--- config.mk ---
export PLATFORM = ihp-sg13g2
export DESIGN_NAME = block_copy_dma
export DESIGN_NICKNAME = d
export VERILOG_FILES = /design/src/rtl/block_copy_dma.sv
export SDC_FILE = /design/constraint.sdc
export NUM_CORES = 1
export LEC_CHECK = 0
export ABC_AREA = 0
export BUFFER_PORTS_ARGS = -buffer_cell sg13g2_buf_4
export CAP_MARGIN = 20
export CORE_UTILIZATION = 30
export CTS_CLUSTER_SIZE = 7
export DETAILED_ROUTE_END_ITERATION = 8
export GPL_TIMING_DRIVEN = 0
export PLACE_DENSITY_LB_ADDON = 0.25
export SLEW_MARGIN = 25
export SYNTH_ARGS = -nofsm -noshare
export SYNTH_HDL_FRONTEND = slang
export SYNTH_SLANG_ARGS = --single-unit
--- constraint.sdc ---
create_clock -name clk -period 1.42 [get_ports clk]
set_input_delay 0.071 -clock clk [delete_from_list [all_inputs] [get_ports clk]]
set_output_delay 0.071 -clock clk [all_outputs]
set_load 0.02 [all_outputs]
--- src/rtl/block_copy_dma.sv ---
// block_copy_dma: copies num_words DATA_W-bit words from src_addr to dst_addr, one read/write pair per word.
module block_copy_dma #(
    parameter int LEN_W  = 16,
    parameter int DATA_W = 128
) (
    input  logic              clk,
    input  logic              rst_n,
    input  logic              start,
    input  logic [31:0]       src_addr,
    input  logic [31:0]       dst_addr,
    input  logic [LEN_W-1:0]  num_words,
    input  logic              abort,
    output logic              busy,
    output logic              done,
    output logic              err,
    output logic [LEN_W-1:0]  words_done,
    output logic [31:0]       mem_address,
    output logic [DATA_W-1:0] mem_write_data,
    output logic              mem_write,
    input  logic [DATA_W-1:0] mem_read_data
);
    typedef enum logic [1:0] {IDLE, RD, WR, FIN} state_t;
    localparam logic [31:0] STRIDE = 32'(DATA_W / 8);
    state_t           state;
    logic [31:0]      src_ptr, dst_ptr;
    logic [LEN_W-1:0] rem;
    logic             misaligned;
    assign misaligned = (src_addr[3:0] != 4'd0) || (dst_addr[3:0] != 4'd0);
    // read data arrives in the WR cycle itself, so write data is steered straight through
    assign mem_write_data = (state == WR) ? mem_read_data : '0;
    always_ff @(posedge clk or negedge rst_n) begin
        if (!rst_n) begin
            state       <= IDLE;
            busy        <= 1'b0;
            done        <= 1'b0;
            err         <= 1'b0;
            words_done  <= '0;
            mem_address <= '0;
            mem_write   <= 1'b0;
            src_ptr     <= '0;
            dst_ptr     <= '0;
            rem         <= '0;
        end else begin
            case (state)
                IDLE: if (start) begin
                    src_ptr    <= src_addr;
                    dst_ptr    <= dst_addr;
                    rem        <= num_words;
                    words_done <= '0;
                    if (num_words == '0 || misaligned) begin
                        state <= FIN;
                        done  <= 1'b1;
                        err   <= (num_words != '0) && misaligned;
                    end else begin
                        state       <= RD;
                        busy        <= 1'b1;
                        mem_address <= src_addr;
                    end
                end
                RD: if (abort) begin
                    state       <= FIN;
                    done        <= 1'b1;
                    busy        <= 1'b0;
                    mem_address <= '0;
                end else begin
                    state       <= WR;
                    mem_write   <= 1'b1;
                    mem_address <= dst_ptr;
                end
                WR: begin
                    src_ptr    <= src_ptr + STRIDE;
                    dst_ptr    <= dst_ptr + STRIDE;
                    words_done <= words_done + LEN_W'(1);
                    rem        <= rem - LEN_W'(1);
                    mem_write  <= 1'b0;
                    if (rem == LEN_W'(1) || abort) begin
                        state       <= FIN;
                        done        <= 1'b1;
                        busy        <= 1'b0;
                        mem_address <= '0;
                    end else begin
                        state       <= RD;
                        mem_address <= src_ptr + STRIDE;
                    end
                end
                FIN: begin
                    state <= IDLE;
                    done  <= 1'b0;
                    err   <= 1'b0;
                end
                default: state <= IDLE;
            endcase
        end
    end
endmodule

==> summary.md, run 1 <==
| Metric | Value |
|---|---|
| Routed length on Metal2 | between 30000 and 40000 um |
| Ant. Diodes | 0 |
| Drc violations | 0 |
| RD Place Congestion | ~0.64 |
| Clock transition at the registers of the reported paths | roughly 0.020 ns |
| Sequential area share after synthesis | 0.398 |
| Failing checks | max-fanout violations, negative setup slack |
| Layout Cells excl Fill | around 1900 |
| Inserted Clock Buffers | 49 |
| Number of global-route vias before repair | ~12000 |
| Input/output buffers | 389 |
| Worst Setup SP | dst_ptr[5] |
| # setup viols final | 2 |
| Sw Pwr | slightly above 10 mW |
| Final HPWL DP | 56900 um |
| Worst Tran Pin Value | slightly below 0.5 ns |
| Routed vias | roughly 12000 |
| Outcome | complete, but fails checks |
| Tap Cells | 0 |
| Pins over their fanout limit | 1 |
| Post-Synthesis Cells | ~1200 |
| Pleak | about 1900 nW |
| CTS max path bufs | 3 |
| CTS Root Cell | buf_8 |
| Worst min-delay path class | input pin to flop |
| Final worst slack | -0.00355 ns |
| Global routing usage on Metal2 | 0.267 |
| RR Endpoint | dst_ptr[27] |
| Final WL | approximately 72000 um |
| Crit-path cells | buf_8, nand4_1, buf_2, or4_1, buf_8, buf_1, nor3_2, buf_8, and3_1, a221oi_1 |
| Area grow syn2layout | 72.7% |
| Die Ht | 270 um |
| Worst endpoint data arrival time | between 1.5 and 2 ns |
| Routed wl Metal4 | roughly 6300 um |
| Hold path depth | 4 |
| First-pass GRT wire length | 96800 um |
| Metal4 Usage GRT | 0.0169 |
| Fin. max-slew vios | 0 |
| Yosys top cell area share | 0.398 |
| # IOs | 392 |
| Most instantiated cells after synthesis | and2_1, dfrbpq_1, buf_1 |
| Seq pwr share | 0.298 |
| Ys flop type | dfrbpq_1 |
| Sw Share | 0.354 |
| HP Start | src_addr[31] |
| Combinational share of power | 0.532 |
| Post-synth top area cell | dfrbpq_1 |
| Clock power frac | 0.170 |
| Endpoints failing hold | 0 |
| Endpoint class of the critical path | flop |
| Initial antenna violation count | 0 |
| Placement Setup Slack | -0.764 ns |
| Fin nets | around 2100 |
| DRT iter0 DRCs | around 1000 |
| Placed Cells incl. Taps | 1667 |
| Synthesized cell area | 0.0165 mm^2 |
| Worst-Skew Late Latency | between 0.3 and 0.4 ns |
| Detailed-router iteration count before antenna repair | 4 |
| Synth warn | 1 |
| Metal3 Use GR | 0.206 |
| Crit-path max FO | 6 |
| Largest net degree at the start of global routing | 17 |
| GRT Residual Overflow | 0 |
| Hold path endpoint | src_ptr[31] |
| Final Total Pwr | ~28 mW |
| Die area | about 0.073 mm^2 |
| Most frequent CP cell | buf_8 |
| Cell variety after synth | 32 |
| RR Startpoint | dst_ptr[5] |
| Tmin final | approximately 1.4 ns |
| Initial Utilization | 0.306 |
| Synth top area cells | dfrbpq_1, and2_1, a22oi_1 |
| Post-synth net total | between 1000 and 1500 |
| Fraction of layout cells with a size suffix above 1 | 0.349 |
| Fillers | roughly 3000 |
| R2R Setup Slk | -0.004 ns |
| Clock sink count | ~130 |
| Min Hold Slack | between 0.015 and 0.02 ns |
| Overall routing resource usage | 0.121 |
| Slew HR | 0.808 |
| Worst path slowest cell | or4_1 |
| Vias per std cell | ~6.4 |
| CP Launch Type | flop |
| Std cell rows | 61 |
| Horiz. Die Dim | ~270 um |
| Final Skew | about 0.019 ns |
| Register bit total from synthesis | around 130 |
| H-Tree Depth | 5 |
| CP required | between 1.5 and 2 ns |
| CTS tree | done |
| Max IR drop VDD | 31700 uV |
| Worst r2r path cells | 10 |
| Core Box Area | roughly 0.054 mm^2 |
| Mean Syn Cell Area | approximately 14 um^2 |
| RSZ-0062 raised after global routing | true |
| Internal cell power | about 18 mW |
| Max-cap violations | 0 |
| Crit path kind | flop to flop |
| Per-cell routed wire length | between 30 and 40 um |
| Most frequent cell after synthesis | and2_1 |
| Most used routing layer | Metal2 |
| Period utilisation layout | 1.00 |
| PwrDens | roughly 1000 mW/mm^2 |
| Final ANT Viol Nets | 0 |
| Critical Path Max Stage Delay | about 0.27 ns |
| Fmax | ~0.7 GHz |
| WL Metal3 | about 34000 um |
| Final setup TNS | -0.00569 ns |
==> final cells by class <==
type                    count  area [um^2]  area share
flip-flops and latches    134         6600       0.231
repair buffers            634         9770       0.343
multi-input cells         837         8670       0.304
inverters                  83          454      0.0159
clock inverters             6         32.7     0.00115
plain buffers             111         1490      0.0522
clock buffers              49         1500      0.0527
==> worst max-delay path, delay by kind of cell, from the launching register on <==
kind            cells  cell delay, ns
simple gates        4            0.59
compound gates      1            0.03
buf+inv             5            0.48
flops               1            0.18
==> metal layers <==
layer,part of all wire,up-vias
Metal1,-,5601
Metal2,0.43,5663
Metal3,0.48,635
Metal4,0.087,41
Metal5,0.0075,-
==> cells in the final DEF, fill, tap and decap left out, drive strengths merged <==
master	count
a21o	33
a21oi	52
a221oi	33
a22oi	82
and2	143
and3	10
and4	9
buf	726
dfrbpq	134
dlygate4sd3	68
inv	89
mux2	18
nand2	61
nand2b	15
nand3	46
nand3b	2
nand4	31
nor2	71
nor2b	19
nor3	33
nor4	33
o21ai	88
or2	8
or3	10
or4	14
xnor2	22
xor2	4
==> kinds of logic (layout without fill, tap and decap cells) <==
| logic type | count (synthesis) | count (layout) | synth area share |
|---|---|---|---|
| xor+xnor | 26 | 26 | 0.0229 |
| mux | 18 | 18 | 0.0198 |
| flops | 134 | 134 | 0.398 |
| compound gates | 288 | 288 | 0.185 |
| simple gates | 505 | 505 | 0.286 |
| buf+inv | 208 | 883 | 0.0884 |
==> sequential cells by signal, summed over array words and instances (netlist names) <==
register,cells
err,1
src_ptr,32
busy,1
state,2
mem_write,1
rem,16
dst_ptr,32
done,1
mem_address,32
words_done,16
==> worst max-delay path by stage <==
| stage | to | slack [ns] | cells after the start |
|---|---|---|---|
| 6_report | dst_ptr[27] | -0.004 | 10 |
| 5_1_grt | mem_write_data[35] | -0.07 | 8 |
| 4_1_cts | mem_address[26] | -0.06 | 10 |
| 3_5_place_dp | src_ptr[24] | -0.76 | 11 |
| 3_3_place_gp | mem_address[26] | -0.30 | 7 |
| 2_1_floorplan | words_done[15] | 0.1 | 7 |
==> through the flow <==
| step | cell area (um^2) | utilization |
|---|---|---|
| after detailed placement | 22900 | 0.424 |
| after floorplan | 16500 | - |
| after CTS | 26600 | 0.492 |
| final | 28500 | 0.528 |
| after global routing | 28500 | 0.528 |
| after global placement | 22200 | 0.410 |
==> timing repair <==
item                                    in CTS  in global routing
endpoints found under the setup margin     256                208
pin swaps                                   28                112
hold endpoints to repair                    76                  3
gates resized for setup                    192                197
setup buffers                               31                 52
hold buffers                                65                  3
==> power by group through the flow <==
stage | Clock [mW] | Combinational (mW) | Sequential [mW]
final | 4.85 | 15.1 | 8.50
after global routing | 5.03 | 16.0 | 8.63
after CTS | 4.82 | 13.1 | 8.35
after global placement | 0 | 10.8 | 8.29
after detailed placement | 0 | 11.6 | 8.32
after floorplan | 0 | 5.87 | 8.36
(Power assumes the default switching activity.)
==> run 2: changes to the inputs <==
--- a/config.mk
+++ b/config.mk
@@ -5,7 +5,7 @@
 export SDC_FILE = /design/constraint.sdc
 export NUM_CORES = 1
 export LEC_CHECK = 0
-export ABC_AREA = 0
+export ABC_AREA = 1
 export BUFFER_PORTS_ARGS = -buffer_cell sg13g2_buf_4
 export CAP_MARGIN = 20
 export CORE_UTILIZATION = 30
==> run 2 against run 1 <==
  * The flow still finishes with violations (max-fanout violations, negative setup slack)
  * Design area up 2.1%
  * Register-to-register slack got worse by 0.69 ns
  * Power fell by 0.49%
  * Critical endpoint is now src_ptr[30]
  * Highest routed layer unchanged
==> summary.md, run 2 <==
| Metric | Value |
|---|---|
| Outcome | complete, but fails checks |
| Failing checks | max-fanout violations, negative setup slack |
| Post-synth net total | 1261 |
| Synthesized cell area | 0.0147 mm^2 |
| # IOs | approximately 390 |
| Period utilisation layout | 1.49 |
| Ant. Diodes | 0 |
| Fin. max-slew vios | 0 |
| Max-cap violations | 0 |
| # setup viols final | between 150 and 200 |
| Final ANT Viol Nets | 0 |
| Horiz. Die Dim | 257 um |
| RSZ-0062 raised after global routing | true |
| Crit-path max FO | 4 |
| Synth top area cells | dfrbpq_1, o21ai_1, nor2b_1 |
| Layout Cells excl Fill | ~1800 |
| Metal4 Usage GRT | 0.00690 |
| Final worst slack | -0.692 ns |
| Slew HR | 0.879 |
| Area grow syn2layout | 97.6% |
| Metal3 Use GR | 0.199 |
| Die area | around 0.066 mm^2 |
| Tap Cells | 0 |
| Ys flop type | dfrbpq_1 |
| Final WL | ~62000 um |
| Std cell rows | 58 |
| Largest net degree at the start of global routing | 17 |
| Final Total Pwr | roughly 28 mW |
| Hold path depth | 4 |
| Core Util, Final | 0.600 |
| Worst endpoint data arrival time | approximately 2.4 ns |
| Die Ht | roughly 260 um |
| Endpoint class of the critical path | flop |
| Post-synth top area cell | dfrbpq_1 |
| Final Skew | 0.00648 ns |
| Drc violations | 0 |
| CP Launch Type | flop |
| Most frequent cells in the layout | buf_4, buf_8, buf_1 |
| First-pass GRT wire length | between 80000 and 90000 um |
| Cell variety after synth | 29 |
| Max IR drop VDD | ~32000 uV |
| Vias per std cell | between 5 and 6 |
| CTS max path bufs | 3 |
| Inserted Clock Buffers | 49 |
| Fin nets | between 1500 and 2000 |
| Fraction of layout cells with a size suffix above 1 | 0.459 |
| Clock transition at the registers of the reported paths | about 0.030 ns |
| Input/output buffers | between 300 and 400 |
| CTS Root Cell | buf_8 |
| Detailed-router iteration count before antenna repair | 5 |
| Overall routing resource usage | 0.115 |
| Routed wl Metal4 | 3330 um |
| Clock sink count | between 100 and 150 |
| Crit path kind | flop to flop |
| Core Box Area | slightly below 0.05 mm^2 |
| Register bit total from synthesis | between 100 and 150 |
| CTS tree | done |
| Initial antenna violation count | 0 |
| Placement Setup Slack | -1.29 ns |
| Most frequent cell after synthesis | o21ai_1 |
| RD Place Congestion | around 0.67 |
| Routed length on Metal2 | around 30000 um |
| CP required | 1.68 ns |
| Final HPWL DP | 46700 um |
| Pins over their fanout limit | 1 |
| Most used routing layer | Metal2 |
| Routed vias | about 11000 |
| DRT iter0 DRCs | between 700 and 800 |
| WL Metal3 | just under 30000 um |
| PwrDens | 974 mW/mm^2 |
| Yosys top cell area share | 0.446 |
| Initial Utilization | 0.304 |
| Sequential area share after synthesis | 0.446 |
| Placed Cells incl. Taps | 1524 |
| Pleak | 1590 nW |
| Worst r2r path cells | 16 |
| H-Tree Depth | 5 |
| Worst Tran Pin Value | about 0.30 ns |
| Number of global-route vias before repair | ~11000 |
| GRT Residual Overflow | 0 |
| Most instantiated cells after synthesis | o21ai_1, nor2b_1, dfrbpq_1 |
| Fmax | about 0.47 GHz |
| Per-cell routed wire length | between 30 and 40 um |
| Global routing usage on Metal2 | 0.261 |
| Mean Syn Cell Area | roughly 14 um^2 |
| Synth warn | 1 |
| Regs by FF count | dst_ptr: 32 flops, mem_address: 32 flops, src_ptr: 32 flops |
| Worst min-delay path class | input pin to flop |
| Endpoints failing hold | 0 |
| Worst-Skew Late Latency | between 0.3 and 0.4 ns |
| Commonest non-fill, non-tap cell in the layout | buf_4 |
| Tmin final | 2.11 ns |
| Post-Synthesis Cells | 1049 |
## run 2: critical path, cell delays in order (launching register included)
cell and delay, ns:
dfrbpq_2 0.19, nand3_1 0.17, nor3_2 0.13, nand4_1 0.12, buf_4 0.12, nor3_2 0.11, nand4_1 0.12, buf_4 0.11
nor3_2 0.16, nand4_1 0.13, buf_2 0.12, nor3_2 0.13, nand4_1 0.19, nand2_2 0.06, nand2_2 0.05, nand2_2 0.04
nand2_2 0.03
## run 2: cells by family after synthesis
| logic type | after synthesis | synth area share |
|---|---|---|
| compound gates | 316 | 0.209 |
| mux | 15 | 0.0185 |
| simple gates | 359 | 0.213 |
| xor+xnor | 26 | 0.0256 |
| flops | 134 | 0.446 |
| buf+inv | 199 | 0.0881 |
## run 2: path summary, 6_finish.rpt
| check | start | slack [ns] | to |
|---|---|---|---|
| worst max-delay path | src_ptr[6] | -0.69 | src_ptr[30] |
| worst min register to register | err | 0.30 | err |
| worst min-delay path | num_words[10] | 0.03 | rem[10] |
| min in group asynchronous | rst_n | 0.08 | state[1] |
| worst max register to register | src_ptr[6] | -0.69 | src_ptr[30] |
| max in group asynchronous | rst_n | 0.53 | dst_ptr[6] |
## run 2: metal layers
metal,share of wire,vias up
Metal5,0.00077,-
Metal4,0.054,8
Metal3,0.47,408
Metal2,0.48,5076
Metal1,-,5126
## run 2: what timing repair did
action                     CTS  global route
pin swaps                   37            80
hold buffers                81             1
cloned                       0             0
setup endpoints to repair  255           243
hold endpoints to repair   106             2
gates resized for setup    259           354
setup buffers               49           106
## run 2: power breakdown
group	total [mW]	internal [mW]	switching, mW
registers	8.55	7.66	0.894
clock network	4.83	3.36	1.47
logic	15.0	7.89	7.08
total	28.3	18.9	9.44
## run 2: layout make-up
class                   instances  area, um^2
repair buffers                691       11100
plain buffers                  63        1330
inverters                     131         800
clock buffers                  50        1510
clock inverters                 6        32.7
multi-input cells             716        7690
flip-flops and latches        134        6600
fillers                      2408       19400
## run 2: metrics by stage
stage          instance area (um^2)  hold slack, ns  TNS (ns)
4_1_cts                       25800         -0.0593    -63.41
3_5_place_dp                  21200           0.248   -164.84
6_report                      29100          0.0301    -52.69
2_1_floorplan                 14900           0.168    -13.57
5_1_grt                       29100         0.00521    -73.54
3_3_place_gp                  20600           0.251    -83.00
==> run 3: changes to the inputs <==
--- a/config.mk
+++ b/config.mk
@@ -8,10 +8,12 @@
 export ABC_AREA = 1
 export BUFFER_PORTS_ARGS = -buffer_cell sg13g2_buf_4
 export CAP_MARGIN = 20
+export CORE_MARGIN = 30
 export CORE_UTILIZATION = 30
 export CTS_CLUSTER_SIZE = 7
 export DETAILED_ROUTE_END_ITERATION = 8
 export GPL_TIMING_DRIVEN = 0
+export HOLD_SLACK_MARGIN = 0.1
 export PLACE_DENSITY_LB_ADDON = 0.25
 export SLEW_MARGIN = 25
 export SYNTH_ARGS = -nofsm -noshare
==> run 3 against run 2 <==
  * The flow still finishes with violations (max-fanout violations, negative setup slack)
  * Final cell count rose by 2.2%
  * Utilization rose by 1.8 points
  * Highest routed layer unchanged
  * Sequential share of layout area fell by 0.67 points
  * Via count rose by 0.98%
  * Largest cell class unchanged
==> summary.md, run 3 (synthesis gave the netlist of run 2 again) <==
| Metric | Value |
|---|---|
| CP Launch Type | flop |
| Endpoints failing hold | 0 |
| Most used routing layer | Metal2 |
| Detailed-router iteration count before antenna repair | 7 |
| Slew HR | 0.877 |
| Routed length on Metal2 | between 30000 and 40000 um |
| Horiz. Die Dim | between 200 and 300 um |
| Ant. Diodes | 0 |
| RD Place Congestion | between 0.6 and 0.7 |
| CTS tree | done |
| Pleak | around 1600 nW |
| H-Tree Depth | 5 |
| PwrDens | a little under 1000 mW/mm^2 |
| Global routing usage on Metal2 | 0.245 |
| Fraction of layout cells with a size suffix above 1 | 0.471 |
| First-pass GRT wire length | 94100 um |
| Routed wl Metal4 | 4060 um |
| Initial Utilization | 0.304 |
| Worst Tran Pin Value | approximately 0.31 ns |
| Final ANT Viol Nets | 0 |
| Core Box Area | 0.0485 mm^2 |
| Final worst slack | -0.782 ns |
| GRT Residual Overflow | 0 |
| Input/output buffers | between 300 and 400 |
| # setup viols final | slightly below 200 |
| Clock sink count | 134 |
| Largest net degree at the start of global routing | 17 |
| Std cell rows | between 50 and 60 |
| CTS max path bufs | 3 |
| Final WL | 69100 um |
| Fillers | roughly 2400 |
| Final Skew | ~0.020 ns |
| Die Ht | 282 um |
| Regs by FF count | dst_ptr: 32 flops, mem_address: 32 flops, src_ptr: 32 flops |
| Final HPWL DP | 51000 um |
| Max-cap violations | 0 |
| DRT iter0 DRCs | 757 |
| CTS Root Cell | buf_8 |
| Max IR drop VDD | around 33000 uV |
| Outcome | complete, but fails checks |
| Metal4 Usage GRT | 0.00887 |
| Vias per std cell | between 5 and 6 |
| Failing checks | max-fanout violations, negative setup slack |
| Tmin final | 2.20 ns |
| Pins over their fanout limit | 1 |
| RR Endpoint | mem_address[31] |
| Commonest non-fill, non-tap cell in the layout | buf_4 |
| RSZ-0062 raised after global routing | true |
| Number of global-route vias before repair | 11109 |
| Inserted Clock Buffers | a little under 50 |
| RR Startpoint | src_ptr[6] |
| Metal3 Use GR | 0.185 |
| Min Hold Slack | between 0.15 and 0.2 ns |
| R2R Setup Slk | -0.78 ns |
| Tap Cells | 0 |
| # IOs | between 300 and 400 |
| Worst endpoint data arrival time | 2.45 ns |
| Most frequent cells in the layout | buf_4, buf_8, buf_1 |
| Fin. max-slew vios | 0 |
| CP required | about 1.7 ns |
| Die area | 0.0793 mm^2 |
| Drc violations | 0 |
| Worst r2r path cells | 16 |
| Placement Setup Slack | -1.29 ns |
| Fmax | roughly 0.45 GHz |
| Area grow syn2layout | 103% |
| Worst Setup SP | src_ptr[6] |
| Routed vias | 10722 |
| Overall routing resource usage | 0.108 |
| Worst-Skew Late Latency | ~0.38 ns |
| WL Metal3 | around 32000 um |
| Worst min-delay path class | input pin to flop |
| Period utilisation layout | 1.55 |
| Crit path to | mem_address[31] |
| Fin nets | between 2000 and 2500 |
| Crit-path max FO | 3 |
| Per-cell routed wire length | ~38 um |
| Crit path kind | flop to flop |
| Endpoint class of the critical path | flop |
| Initial antenna violation count | 0 |
| HP Start | dst_addr[0] |
| Clock transition at the registers of the reported paths | 0.03 ns |
run 3: changes by cell type in the layout (fill, tap and decap cells not counted), sizes merged:
cell         previous run  this run
buf                   722       760
dlygate4sd3            82        84
run 3: per-layer routing:
layer / vias up / share of wire
Metal3: 450 / 0.47
Metal4: 5 / 0.059
Metal2: 5079 / 0.47
Metal5: - / 0.00061
Metal1: 5188 / -
run 3: repair_timing:
action | 4_1_cts | 5_1_grt
resized for setup | 511 | 219
hold buffers | 84 | 0
endpoints found under the hold margin | 122 | 0
pin swaps | 64 | 77
setup buffers | 198 | 75
endpoints found under the setup margin | 259 | 246
run 3: worst min-delay path by stage:
stage	end	slack, ns	depth (start not counted)
after floorplan	busy	0.17	0
after global placement	dst_ptr[5]	0.25	3
after detailed placement	dst_ptr[5]	0.25	3
after CTS	err	0.14	5
after global routing	rem[15]	0.18	2
final	err	0.15	5
run 3: where the power goes:
group / total, mW / switching (mW) / internal [mW]
clock: 4.85 / 1.50 / 3.35
sequential: 8.53 / 0.882 / 7.65
combinational: 15.9 / 7.40 / 8.46
total: 29.2 / 9.79 / 19.5
run 3: worst max-delay path, stage by stage (launching register included):
cell and delay (ns):
dfrbpq_1 0.18, nand3_1 0.17, nor3_2 0.13, nand4_1 0.13
buf_4 0.13, nor3_2 0.13, nand4_1 0.15, buf_4 0.12
nor3_2 0.15, buf_1 0.12, nand4_1 0.09, buf_2 0.12
nor2b_2 0.07, nand3_1 0.13, xnor2_1 0.13, nand2_1 0.09
a21oi_2 0.06
run 3: final cells by class:
| class | instances | area (um^2) | share of cell area |
|---|---|---|---|
| clock buffers | 49 | 1500 | 0.0502 |
| repair buffers | 745 | 12400 | 0.414 |
| plain buffers | 50 | 896 | 0.0299 |
| inverters | 131 | 813 | 0.0271 |
| multi-input cells | 716 | 7730 | 0.258 |
| clock inverters | 6 | 32.7 | 0.00109 |
| flip-flops and latches | 134 | 6590 | 0.220 |
run 3: metrics by stage:
| stage | area [um^2] | power [mW] | std cells | utilization | setup TNS (ns) |
|---|---|---|---|---|---|
| floorplan | 14900 | 13.5 | 1049 | - | -13.57 |
| finish | 30000 | 29.3 | 1831 | 0.618 | -39.58 |
| global route | 30000 | 30.5 | 1831 | 0.618 | -56.60 |
| detailed placement | 21200 | 18.3 | 1524 | 0.437 | -166.63 |
| global placement | 20600 | 17.7 | 1440 | 0.424 | -81.75 |
| CTS | 28900 | 27.7 | 1829 | 0.596 | -63.21 |
